## config.mk

```make
export PLATFORM = ihp-sg13g2
export DESIGN_NAME = ps2_wasd_decoder_flat
export DESIGN_NICKNAME = d
export VERILOG_FILES = /design/src/rtl/ps2_wasd_if.sv /design/src/rtl/ps2_wasd_decoder.sv /design/src/flat_wrapper.sv
export SDC_FILE = /design/constraint.sdc
export NUM_CORES = 1
export LEC_CHECK = 0
export BUFFER_PORTS_ARGS = -buffer_cell sg13g2_buf_2
export CAP_MARGIN = 5
export CORE_ASPECT_RATIO = 0.75
export CORE_MARGIN = 20
export CORE_UTILIZATION = 34
export CTS_CLUSTER_DIAMETER = 60
export CTS_CLUSTER_SIZE = 4
export DETAILED_ROUTE_END_ITERATION = 7
export PLACE_DENSITY_LB_ADDON = 0.25
export SYNTH_ARGS = -nofsm -noshare
export SYNTH_HDL_FRONTEND = slang
export SYNTH_SLANG_ARGS = --single-unit
```

## constraint.sdc

```tcl
create_clock -name clk -period 2.9 [get_ports clk]
set_input_delay 0.58 -clock clk [delete_from_list [all_inputs] [get_ports clk]]
set_output_delay 0.58 -clock clk [all_outputs]
set_load 0.02 [all_outputs]
```

## src/rtl/ps2_wasd_if.sv

```systemverilog
// PS/2 pin inputs and decoded WASD/arrow key levels shared by the decoder and its driver.
interface ps2_wasd_if;
  logic       ps2_clk;
  logic       ps2_data;
  logic       w;
  logic       a;
  logic       s;
  logic       d;
  logic [7:0] scan_code;
  logic       scan_valid;
  logic       frame_error;

  modport master (
    output ps2_clk, ps2_data,
    input  w, a, s, d, scan_code, scan_valid, frame_error
  );

  modport slave (
    input  ps2_clk, ps2_data,
    output w, a, s, d, scan_code, scan_valid, frame_error
  );
endinterface

```

## src/rtl/ps2_wasd_decoder.sv

```systemverilog
// PS/2 set-2 receiver producing active-low held-key levels for WASD and the arrow keys.
// States: IDLE = wait for start bit | DATA = 8 bits LSB first | PARITY = odd parity bit | STOP = stop bit
module ps2_wasd_decoder #(
  parameter int FILTER_LEN     = 8,
  parameter int TIMEOUT_CYCLES = 50000
) (
  input  logic   clk,
  input  logic   reset,
  ps2_wasd_if.slave bus
);

  localparam int FW = (FILTER_LEN > 1) ? $clog2(FILTER_LEN) : 1;
  localparam int TW = $clog2(TIMEOUT_CYCLES + 1);

  typedef enum logic [1:0] {IDLE, DATA, PARITY, STOP} state_t;

  logic          clk_s1, clk_s2, data_s1, data_s2;
  logic [FW-1:0] filt_cnt;
  logic          filt_q, filt_d1;
  logic          fall;
  logic [TW-1:0] tmr_q;
  logic          frame_active, timeout;
  state_t        state_q, state_d;
  logic          accept, err;
  logic [2:0]    bit_cnt;
  logic [7:0]    shift_q;
  logic          par_q;
  logic          e0_q, f0_q;
  logic [3:0]    keys_q;   // {w, a, s, d}
  logic [7:0]    code_q;
  logic          valid_q, error_q;
  logic          hit;
  logic [1:0]    hit_idx;

  always_ff @(posedge clk or posedge reset) begin
    if (reset) begin
      clk_s1  <= 1'b1;
      clk_s2  <= 1'b1;
      data_s1 <= 1'b1;
      data_s2 <= 1'b1;
    end else begin
      clk_s1  <= bus.ps2_clk;
      clk_s2  <= clk_s1;
      data_s1 <= bus.ps2_data;
      data_s2 <= data_s1;
    end
  end

  // Down-counter reloads whenever the sample agrees; a flip needs FILTER_LEN disagreeing samples in a row.
  always_ff @(posedge clk or posedge reset) begin
    if (reset) begin
      filt_cnt <= FW'(FILTER_LEN - 1);
      filt_q   <= 1'b1;
      filt_d1  <= 1'b1;
    end else begin
      filt_d1 <= filt_q;
      if (clk_s2 == filt_q) begin
        filt_cnt <= FW'(FILTER_LEN - 1);
      end else if (filt_cnt == '0) begin
        filt_q   <= clk_s2;
        filt_cnt <= FW'(FILTER_LEN - 1);
      end else begin
        filt_cnt <= filt_cnt - 1'b1;
      end
    end
  end

  assign fall         = filt_d1 & ~filt_q;
  assign frame_active = (state_q != IDLE);
  assign timeout      = frame_active && !fall && (tmr_q == '0);

  always_ff @(posedge clk or posedge reset) begin
    if (reset) begin
      tmr_q <= '0;
    end else if (fall) begin
      tmr_q <= TW'(TIMEOUT_CYCLES - 1);
    end else if (frame_active && tmr_q != '0) begin
      tmr_q <= tmr_q - 1'b1;
    end
  end

  always_ff @(posedge clk or posedge reset) begin
    if (reset) state_q <= IDLE;
    else       state_q <= state_d;
  end

  always_comb begin
    state_d = state_q;
    accept  = 1'b0;
    err     = 1'b0;
    case (state_q)
      IDLE: begin
        if (fall && !data_s2) state_d = DATA;
      end
      DATA: begin
        if (timeout) begin
          err     = 1'b1;
          state_d = IDLE;
        end else if (fall && bit_cnt == 3'd7) begin
          state_d = PARITY;
        end
      end
      PARITY: begin
        if (timeout) begin
          err     = 1'b1;
          state_d = IDLE;
        end else if (fall) begin
          state_d = STOP;
        end
      end
      STOP: begin
        if (timeout) begin
          err     = 1'b1;
          state_d = IDLE;
        end else if (fall) begin
          state_d = IDLE;
          if (data_s2 && (^{shift_q, par_q})) accept = 1'b1;
          else                                err    = 1'b1;
        end
      end
      default: state_d = IDLE;
    endcase
  end

  always_comb begin
    hit     = 1'b0;
    hit_idx = 2'd0;
    if (e0_q) begin
      case (shift_q)
        8'h75: begin hit = 1'b1; hit_idx = 2'd3; end
        8'h6B: begin hit = 1'b1; hit_idx = 2'd2; end
        8'h72: begin hit = 1'b1; hit_idx = 2'd1; end
        8'h74: begin hit = 1'b1; hit_idx = 2'd0; end
        default: ;
      endcase
    end else begin
      case (shift_q)
        8'h1D: begin hit = 1'b1; hit_idx = 2'd3; end
        8'h1C: begin hit = 1'b1; hit_idx = 2'd2; end
        8'h1B: begin hit = 1'b1; hit_idx = 2'd1; end
        8'h23: begin hit = 1'b1; hit_idx = 2'd0; end
        default: ;
      endcase
    end
  end

  always_ff @(posedge clk or posedge reset) begin
    if (reset) begin
      bit_cnt <= '0;
      shift_q <= '0;
      par_q   <= 1'b0;
      e0_q    <= 1'b0;
      f0_q    <= 1'b0;
      keys_q  <= 4'hF;
      code_q  <= '0;
      valid_q <= 1'b0;
      error_q <= 1'b0;
    end else begin
      valid_q <= accept;
      error_q <= err;
      if (fall) begin
        case (state_q)
          IDLE: bit_cnt <= '0;
          DATA: begin
            shift_q <= {data_s2, shift_q[7:1]};
            bit_cnt <= bit_cnt + 3'd1;
          end
          PARITY: par_q <= data_s2;
          default: ;
        endcase
      end
      if (err) begin
        e0_q <= 1'b0;
        f0_q <= 1'b0;
      end
      if (accept) begin
        code_q <= shift_q;
        if (shift_q == 8'hE0) begin
          e0_q <= 1'b1;
        end else if (shift_q == 8'hF0) begin
          f0_q <= 1'b1;
        end else begin
          if (hit) keys_q[hit_idx] <= f0_q;
          e0_q <= 1'b0;
          f0_q <= 1'b0;
        end
      end
    end
  end

  assign bus.w           = keys_q[3];
  assign bus.a           = keys_q[2];
  assign bus.s           = keys_q[1];
  assign bus.d           = keys_q[0];
  assign bus.scan_code   = code_q;
  assign bus.scan_valid  = valid_q;
  assign bus.frame_error = error_q;

endmodule

```

## src/flat_wrapper.sv

```systemverilog
// flat-port wrapper written by rule: the top's interface ports become plain ports
module ps2_wasd_decoder_flat 
#(
  parameter int FILTER_LEN     = 8,
  parameter int TIMEOUT_CYCLES = 50000
)
  (clk, reset, bus_ps2_clk, bus_ps2_data, bus_w, bus_a, bus_s, bus_d, bus_scan_code, bus_scan_valid, bus_frame_error);
  ps2_wasd_if bus_i ();
  input  logic clk;
  input  logic reset;
  input wire logic [$bits(bus_i.ps2_clk)-1:0] bus_ps2_clk;
  input wire logic [$bits(bus_i.ps2_data)-1:0] bus_ps2_data;
  output wire logic [$bits(bus_i.w)-1:0] bus_w;
  output wire logic [$bits(bus_i.a)-1:0] bus_a;
  output wire logic [$bits(bus_i.s)-1:0] bus_s;
  output wire logic [$bits(bus_i.d)-1:0] bus_d;
  output wire logic [$bits(bus_i.scan_code)-1:0] bus_scan_code;
  output wire logic [$bits(bus_i.scan_valid)-1:0] bus_scan_valid;
  output wire logic [$bits(bus_i.frame_error)-1:0] bus_frame_error;
  assign bus_i.ps2_clk = bus_ps2_clk;
  assign bus_i.ps2_data = bus_ps2_data;
  assign bus_w = bus_i.w;
  assign bus_a = bus_i.a;
  assign bus_s = bus_i.s;
  assign bus_d = bus_i.d;
  assign bus_scan_code = bus_i.scan_code;
  assign bus_scan_valid = bus_i.scan_valid;
  assign bus_frame_error = bus_i.frame_error;
  ps2_wasd_decoder #(.FILTER_LEN(FILTER_LEN), .TIMEOUT_CYCLES(TIMEOUT_CYCLES)) u_core (.clk(clk), .reset(reset), .bus(bus_i));
endmodule
```

=== Yosys cells after proc, flatten, opt, wreduce, memory -nomap -nowiden ===
Index checks and enable logic that the tools add are counted.

* Register bits: 55
* Latch bits: 0
* Bits in writable memories: 0
* Bits in read-only memories: 0
* Bits of input ports: 4
* Output and inout port bits: 14
* Word-level logic and storage cells: 112
* Memories kept: 0

* Add/subtract/negate cells: 3
* Multiply operators: 0
* Div/mod/pow operators: 0
* Magnitude comparators: 2
* Equality and inequality tests: 19
* Shift-type cells: 0
* Muxes and demuxes: 39
* Bitwise operators: 5
* Reductions and logical operators: 26

{| class="wikitable"
|+ Operator list
! cell !! number
|-
| 8-bit by 7-bit equality test with 1-bit output (second input constant) || 4
|-
| 16-bit two-way mux || 2
|-
| 8-bit by 5-bit equality test with 1-bit output (second input constant) || 3
|-
| 1-bit two-way mux || 20
|-
| 8-bit equality test (second input constant) || 2
|-
| 16-bit zero test || 1
|-
| 2-bit two-way mux || 8
|-
| 16-bit nonzero test || 1
|-
| 16-bit by 1-bit subtractor with 16-bit output (second input constant) || 1
|-
| 2-bit case mux with 3 select lines || 2
|-
| 3-bit by 1-bit inequality test with 1-bit output (second input constant) || 3
|-
| 9-bit parity || 1
|-
| 8-bit by 6-bit equality test with 1-bit output (second input constant) || 1
|-
| 2-bit case mux with 4 select lines || 1
|-
| 2-bit AND reduction || 4
|-
| 4-bit AND reduction || 2
|-
| 4-bit OR reduction || 2
|-
| 1-bit logical AND || 7
|-
| 3-bit two-way mux || 2
|-
| 3-bit case mux with 2 select lines || 1
|-
| 2-bit nonzero test || 3
|-
| 4-bit bitwise mux || 1
|-
| 2-bit equality test (second input constant) || 2
|-
| 1-bit inverter || 4
|-
| other kinds (15) || 16
|}

=== Longest topological paths before layout ===
Gate-level depths: netlist of the first run.

* Word-level depth: 11
* Gate-level depth with buffers: 9
* Gate-level depth less buffers: 7

=== Least setup slack after synthesis of the first run ===
Ideal clock, no wire load.

* Kind: flip-flop to flip-flop
* Start: register u_core.shift_q[6]
* End: register u_core.keys_q[1]
* Setup time: 0.122 ns
* Arrival time: 1.206 ns
* Data required time: 2.778 ns
* Path slack: 1.572 ns
* Cell stages (with the launch flop): 9
* Path buffers: 2
* Period minus slack after synthesis: 1.328 ns
* Path through: dfrbpq_1 -> buf_8 -> xnor2_1 -> xnor2_1 -> xor2_1 -> mux2_1 -> buf_8 -> nor3_1 -> mux2_1

* Word-level cells in the longest chain between the ends: 8
* Elaborated cells between the ends (all ways): 33
* Classes of those cells: order compare: 2; eq/ne: 10; mux: 13; bitwise: 2; reduce/logical: 6

{| class="wikitable"
|+ Ends and longest elaborated chain
! item !! line !! text
|-
| from (decl) || ps2_wasd_decoder.sv:26 || <nowiki>logic [7:0] shift_q;</nowiki>
|-
| from (signal assigned) || ps2_wasd_decoder.sv:165 || <nowiki>shift_q <= {data_s2, shift_q[7:1]};</nowiki>
|-
| 8-bit by 5-bit equality test with 1-bit output / 8-bit by 7-bit equality test with 1-bit output (equally long branches) || ps2_wasd_decoder.sv:137, ps2_wasd_decoder.sv:129 ||
|-
| 2-bit case mux with 3 select lines, on equally long branches || ps2_wasd_decoder.sv:137, ps2_wasd_decoder.sv:129 ||
|-
| 2-bit two-way mux || ps2_wasd_decoder.sv:128 || <nowiki>if (e0_q) begin</nowiki>
|-
| 2-bit by 3-bit < comparator with 1-bit output (not written as such) / 2-bit by 1-bit greater-or-equal comparator with 1-bit output (equally long branches) || ps2_wasd_decoder.sv:183 || <nowiki>if (hit) keys_q[hit_idx] <= f0_q;</nowiki>
|-
| 1-bit logical AND (not written as such) || ps2_wasd_decoder.sv:183 ||
|-
| 1-bit two-way mux (not written as such) || ps2_wasd_decoder.sv:183 ||
|-
| 1-bit demux with 2-bit select || ps2_wasd_decoder.sv:183 ||
|-
| 4-bit bitwise mux || ps2_wasd_decoder.sv:183 ||
|-
| to (signal, indexed assignment) || ps2_wasd_decoder.sv:183 ||
|-
| to (decl) || ps2_wasd_decoder.sv:29 || <nowiki>logic [3:0] keys_q;</nowiki>
|}

Parallel ways exist; a longest one is shown, timed or not.
A chain may end at the register's enable or synchronous reset.

=== Final worst setup path of the first run ===
* Start: register u_core.shift_q[4]
* End: register u_core.code_q[6] (netlist: u_core.bus.scan_code[6])

* Word-level cells in the longest chain between the ends: 6

{| class="wikitable"
|+ Ends and longest elaborated chain
! item !! line !! text
|-
| 9-bit parity || ps2_wasd_decoder.sv:117 || <nowiki>if (data_s2 && (^{shift_q, par_q})) accept = 1'b1;</nowiki>
|-
| 1-bit logical AND || ps2_wasd_decoder.sv:117 ||
|-
| 1-bit two-way mux || ps2_wasd_decoder.sv:117 ||
|-
| 1-bit two-way mux || ps2_wasd_decoder.sv:115 || <nowiki>end else if (fall) begin</nowiki>
|-
| 1-bit two-way mux || ps2_wasd_decoder.sv:112 || <nowiki>if (timeout) begin</nowiki>
|-
| 1-bit two-way mux || ps2_wasd_decoder.sv:91 || <nowiki>case (state_q)</nowiki>
|-
| to (signal assigned) || ps2_wasd_decoder.sv:177 || <nowiki>code_q <= shift_q;</nowiki>
|-
| to (decl) || ps2_wasd_decoder.sv:30 || <nowiki>logic [7:0] code_q;</nowiki>
|}

No other way between the ends.

==> impl_metrics.json, run 1 <==
{
  "status": "finished clean",
  "area_growth_pct": 6.06,
  "maxCapViolCount": 0,
  "clockBufferDepth": 2,
  "cp.required_ps": 3020,
  "grt_pass1_wl_mm": 11.1,
  "grt_overflow": 0,
  "hold_path_class": "reg -> reg",
  "final_util": 0.378,
  "hold_buffers": 0,
  "design_area_um2": 5080,
  "die_height_um": 143,
  "grt_usage": 0.0392,
  "endpoint_kind": "flip-flop",
  "timing.rr.start": "u_core.shift_q[4]",
  "synth.distinct_cells": 30,
  "die_x_um": 177,
  "crit_arrival_ps": 1720,
  "mostFrequentLayoutCells": "dfrbpq_1, nand2_1, nor2_1, o21ai_1, inv_1",
  "place_hpwl_mm": 5.03,
  "dp_cells": 280,
  "grt_start_max_net_pins": 9,
  "finalSetupViolCount": 0,
  "worst_pin_slew_ps": 367,
  "skew_ps": 5.93,
  "ir_worst_vdd_uv": 3850,
  "synthXorXnorAreaFrac": 0.0606,
  "ant_nets": 0,
  "cts_setup_buffers": 0,
  "clk_pin_slew_ps": 50,
  "tap-cell-count": 0,
  "fin_tns_setup_ps": 0,
  "crit_type": "reg -> reg",
  "final_cells": 290,
  "wl_metal2_mm": 3.40,
  "nNetsFinal": 295,
  "layout_commonest_cell": "dfrbpq_1",
  "drc": 0,
  "power_frac_comb": 0.159,
  "rsz0062_at_grt": "false",
  "root_buffer": "buf_4",
  "portBuffers": 17,
  "cts_buffers": 9,
  "synthCells": 256,
  "diodes": 0,
  "path_max_fanout": 8,
  "synthSimpleGateAreaFrac": 0.199,
  "crit_start": "u_core.shift_q[4]",
  "highest_layer": "Metal4",
  "wire_per_inst_um": 23.5,
  "boundaryPins": 18,
  "synth_comb_area_leader": "simple AND/OR/NAND/NOR gates",
  "start_util": 0.357,
  "drv_slew": 0,
  "synth_area_um2": 4790,
  "ys_seq_elements": 55,
  "first_iter_violations": 61,
  "cts_tree": "done",
  "hold_viol": 0,
  "ys_warn_count": 1,
  "synth_mux_area_frac": 0.0579,
  "synth_compound_area_frac": 0.0768,
  "ys_seq_area_frac": 0.562,
  "rows": 26,
  "finalCriticalPeriod_ps": 1590,
  "fin_crit_sh": 0.549,
  "viasPerCell": 6.35,
  "gp_congestion": 0.478,
  "vias": 1842,
  "slew_headroom": 0.854,
  "min_from": "u_core.clk_s1",
  "syn_area_per_cell_um2": 18.7,
  "p_int_uw": 1470,
  "dr_wl_metal3_mm": 3.36,
  "p_per_area_nw_per_um2": 370,
  "die_area_um2": 25300,
  "pwr-share-seq": 0.696,
  "antenna_found_initial": 0,
  "p_switching_uw": 409,
  "dr_wl_metal4_um": 51,
  "clk_latency_ps": 240,
  "grt_pass1_vias": 1936,
  "coreArea_um2": 13400,
  "power_leakage_uw": 0.543,
  "cts.sinks": 55,
  "htreeDepth": 3,
  "start_kind": "flip-flop",
  "placed_cell_area_um2": 4950,
  "switching_share": 0.217,
  "cts_resized": 0,
  "dr.pass1.iters": 4,
  "drive_gt1_frac": 0.121,
  "synth_ff_type": "dfrbpq_1",
  "p_clk_frac": 0.145,
  "fmax_mhz": 628,
  "wl_mm": 6.80,
  "drv_fanout": 0,
  "synth_nets": 260
}
## worst paths after layout
path                                            to  slack [ps]  cells past startpoint
setup reg to reg           u_core.bus.scan_code[6]        1310                      6
hold / removal                       u_core.clk_s2         190                      0
hold reg to reg                      u_core.clk_s2         190                      0
min in group asynchronous            u_core.clk_s1         630                      2
max in group asynchronous   u_core.bus.frame_error        1560                      5
setup / recovery           u_core.bus.scan_code[6]        1310                      6
## critical path, cell delays in order (launching register included)
cell,delay (ps)
dfrbpq_1,250
xnor2_1,120
xnor2_1,160
xor2_1,180
mux2_1,300
buf_1,240
mux2_2,220
## stage by stage
stage	hold slack (ps)	worst slack, ps	total power (µW)
after floorplan	184	1150	1560
after global placement	186	1300	1630
after detailed placement	184	1270	1630
after CTS	194	1320	1900
after global routing	202	1220	1970
final	193	1310	1880
## final cells by class
cell class                      instances  area [µm²]
Clock buffer                            9         131
Clock inverter                          1        5.44
Fill cell                             849        8360
Inverter                               19         116
Multi-Input combinational cell        176        1890
Sequential cell                        55        2690
Timing Repair Buffer                   30         249
## synthesized netlist by cell type, types with 3 or more instances
library cell / count / area share
dfrbpq_1: 55 / 0.56
nand2_1: 21 / 0.032
nor2_1: 20 / 0.030
o21ai_1: 20 / 0.038
inv_1: 18 / 0.020
a21oi_1: 14 / 0.026
mux2_1: 12 / 0.045
xnor2_1: 12 / 0.036
nor3_1: 11 / 0.021
nand3_1: 10 / 0.019
xor2_1: 8 / 0.024
nor4_1: 7 / 0.016
nor2b_1: 6 / 0.011
nand2b_1: 5 / 0.0095
nand3b_1: 4 / 0.011
nand4_1: 4 / 0.0091
a21o_1: 3 / 0.0079
and2_1: 3 / 0.0057
buf_8: 3 / 0.015
mux2_2: 3 / 0.012
nor4_2: 3 / 0.014
## power by group through the flow
stage | clock, µW | sequential, µW | combinational [µW]
floorplan | 0 | 1300 | 255
global placement | 0 | 1330 | 300
detailed placement | 0 | 1330 | 300
CTS | 284 | 1310 | 304
global route | 310 | 1320 | 338
finish | 272 | 1310 | 300
## flip-flops by register name, summed over array words and instances, names as in the netlist
signal	flops
u_core.f0_q	1
u_core.par_q	1
u_core.clk_s1	1
u_core.data_s1	1
u_core.bit_cnt	3
u_core.bus.scan_code	8
u_core.filt_d1	1
u_core.tmr_q	16
u_core.keys_q	4
u_core.bus.frame_error	1
u_core.filt_q	1
u_core.shift_q	8
u_core.data_s2	1
u_core.clk_s2	1
u_core.e0_q	1
u_core.bus.scan_valid	1
u_core.filt_cnt	3
u_core.state_q	2
## per-layer routing
layer,GRT usage,vias to the layer above
Metal1,-,992
Metal2,0.0911,830
Metal3,0.0684,20
Metal4,0,0
Metal5,0,-
## cells by family after synthesis
| family | Yosys count |
|---|---|
| and+or+nand+nor | 102 |
| DFF | 55 |
| AOI/OAI and AO/OA | 39 |
| buffers and inverters | 25 |
| xor gates and xnor gates | 20 |
| muxes | 15 |
Power figures use the tool's default switching activity.
==> run 2: changes to the inputs <==
--- a/config.mk
+++ b/config.mk
@@ -5,6 +5,7 @@
 export SDC_FILE = /design/constraint.sdc
 export NUM_CORES = 1
 export LEC_CHECK = 0
+export ABC_AREA = 1
 export BUFFER_PORTS_ARGS = -buffer_cell sg13g2_buf_2
 export CAP_MARGIN = 5
 export CORE_ASPECT_RATIO = 0.75
==> constraint.sdc (replaced) <==
create_clock -name clk -period 1.3 [get_ports clk]
set_input_delay 0.26 -clock clk [delete_from_list [all_inputs] [get_ports clk]]
set_output_delay 0.26 -clock clk [all_outputs]
set_load 0.02 [all_outputs]
==> run 2 against run 1 <==
The run now ends with setup timing unresolved. First-iteration DRC count grew 70%. Via count grew 28%. Design area grew 22%. Sequential power grew 130%. Worst hold slack lost 6.8 ps. Critical path type unchanged. Critical endpoint is now u_core.tmr_q[14]. Largest power group unchanged.
==> impl_metrics.json, run 2 <==
{
  "status": "finished, violations left",
  "violations": "setup timing",
  "wire_per_inst_um": 18.8,
  "grt_pass1_wl_mm": 13.7,
  "synth_most_common_cell": "nand2_1",
  "synth_top_area_share": 0.546,
  "p_per_area_nw_per_um2": 869,
  "grt_usage": 0.0446,
  "rows": 26,
  "maxCapViolCount": 0,
  "drv_fanout": 0,
  "synth_comb_area_leader": "simple AND/OR/NAND/NOR gates",
  "path_max_fanout": 5,
  "clockBufferDepth": 2,
  "hold_slack_ps": 186,
  "cts_buffers": 9,
  "synth_ff_type": "dfrbpq_1",
  "antenna_found_initial": 0,
  "area_growth_pct": 25.3,
  "ant_nets": 0,
  "total_power_uw": 5370,
  "cp_cell_sequence": "nor2_2, nand4_1, nor3_2, nand4_1, nor3_2, nand4_1, buf_1, nand2_2, nand2_2, nand2_1, nand2_1",
  "cp_slowest_cell": "dfrbpq_2",
  "syn_area_per_cell_um2": 15.4,
  "skew_ps": 3.36,
  "worst_pin_slew_ps": 223,
  "grt_pass1_vias": 2527,
  "synthCells": 321,
  "crit_type": "reg -> reg",
  "ff2ff_path_depth": 11,
  "finalCriticalPeriod_ps": 1420,
  "drc": 0,
  "first_iter_violations": 104,
  "start_util": 0.362,
  "endpoint_kind": "flip-flop",
  "synthSimpleGateAreaFrac": 0.273,
  "largest_reg_flops": 16,
  "slew_headroom": 0.911,
  "cpMostUsedCell": "nand4_1",
  "whs_path_depth": 2,
  "cp_slowest_stage_delay_ps": 190,
  "ir_worst_vdd_uv": 9970,
  "fmax_mhz": 704,
  "fin_crit_sh": 1.09,
  "start_kind": "flip-flop",
  "place_hpwl_mm": 6.02,
  "coreArea_um2": 13600,
  "critPathTopFamily": "simple AND/OR/NAND/NOR gates",
  "cp.required_ps": 1360,
  "layout_commonest_cell": "buf_1",
  "rsz0062_at_grt": "true",
  "diodes": 0,
  "mostFrequentLayoutCells": "buf_1, nand2_1, dfrbpq_1, inv_1, nand3_1",
  "synth.distinct_cells": 25,
  "boundaryPins": 18,
  "synth_area_leader_cell": "dfrbpq_1",
  "grt_start_max_net_pins": 9,
  "finalSetupViolCount": 25,
  "vias": 2362,
  "die_height_um": 144,
  "hold_viol": 0,
  "yosys-top-cells-area": "dfrbpq_1, nand2_1, nand3_1",
  "power_leakage_uw": 0.497,
  "dr.pass1.iters": 4,
  "ys_seq_area_frac": 0.546,
  "place_ws_ps": -150,
  "clk_latency_ps": 180,
  "hold_path_class": "in -> reg",
  "cts_tree": "done",
  "clk_pin_slew_ps": 30,
  "synth_compound_area_frac": 0.0772,
  "tap-cell-count": 0,
  "wl_mm": 8.05,
  "ys_warn_count": 1,
  "nNetsFinal": 427,
  "cp_num_buf_inv": 1,
  "drive_gt1_frac": 0.180,
  "htreeDepth": 3,
  "synth_area_um2": 4940,
  "synth_common_cells": "nand2_1, dfrbpq_1, inv_1, nor2_1, nand3_1",
  "top_register": "u_core.tmr_q",
  "gp_congestion": 0.477,
  "synthXorXnorAreaFrac": 0.0353,
  "synth_mux_area_frac": 0.00368,
  "drv_slew": 0,
  "root_buffer": "buf_8",
  "crit_arrival_ps": 1480,
  "synth_nets": 325,
  "crit_cells": 11,
  "viasPerCell": 5.52,
  "portBuffers": 17,
  "grt_overflow": 0,
  "die_area_um2": 25900,
  "setup_slack_ps": -120,
  "cts.sinks": 55,
  "die_x_um": 179,
  "ys_seq_elements": 55
}
## run 2: changes by cell type after synthesis, sizes merged, moves of 3 or more
cell and change:
mux2 -14, inv +24, a21oi +6, nand2b -3, nor2b -5, nand4 +11, nand2 +45, nor2 +12
xor2 -8, nor4 -6, nand3 +16
## run 2: cell type report
type	instances	area, µm²
Timing Repair Buffer	99	949
Fill cell	836	7450
Clock buffer	15	256
Clock inverter	1	5.44
Multi-Input combinational cell	215	2030
Sequential cell	55	2710
Inverter	43	240
## run 2: worst register-to-register path, stage delays in order (launching register included)
cell      delay, ps
dfrbpq_2        190
nor2_2           60
nand4_1         150
nor3_2          120
nand4_1         150
nor3_2          120
nand4_1         130
buf_1           100
nand2_2          60
nand2_2         110
nand2_1          60
nand2_1          60
## run 2: where the power goes
group          internal [µW]  total, µW  switching (µW)
Combinational            572       1330             758
Sequential              2890       3070             182
Clock                    564        970             406
## run 2: cells by family (layout without fill, tap and decap cells)
| logic type | Yosys count | after routing |
|---|---|---|
| AND/OR/NAND/NOR | 161 | 161 |
| flip-flops | 55 | 55 |
| buffers and inverters | 51 | 158 |
| AO/OA/AOI/OAI | 41 | 41 |
| XOR/XNOR | 12 | 12 |
| multiplexers | 1 | 1 |
## run 2: final timing paths
kind                                 startpoint                 to  slack [ps]
min in group asynchronous                 reset  u_core.shift_q[4]         340
worst min-delay path               bus_ps2_data     u_core.data_s1         190
worst max register to register  u_core.tmr_q[1]   u_core.tmr_q[14]        -120
worst min register to register    u_core.clk_s1      u_core.clk_s2         190
worst max-delay path            u_core.tmr_q[1]   u_core.tmr_q[14]        -120
max in group asynchronous                 reset   u_core.keys_q[1]         580
## run 2: metal layers
layer / track usage / up-vias / routed length [µm]
Metal5: 0 / - / 0
Metal4: 0 / 0 / 162
Metal1: - / 1315 / -
Metal3: 0.0848 / 31 / 4000
Metal2: 0.0938 / 1016 / 3890
## run 2: stage by stage
step / cells / setup TNS (ps) / instance area [µm²] / util
after floorplan: 321 / -4220 / 4950 / -
after global placement: 401 / -856 / 5590 / 0.410
after detailed placement: 401 / -1870 / 5590 / 0.410
after CTS: 423 / -1940 / 5980 / 0.439
after global routing: 428 / -6740 / 6190 / 0.454
final: 428 / -1790 / 6190 / 0.454
## run 2: repair_timing
item	in CTS	in global routing
setup buffers	6	5
pin swaps	11	14
endpoints found under the setup margin	30	31
resized for setup	17	24
hold buffers	0	0
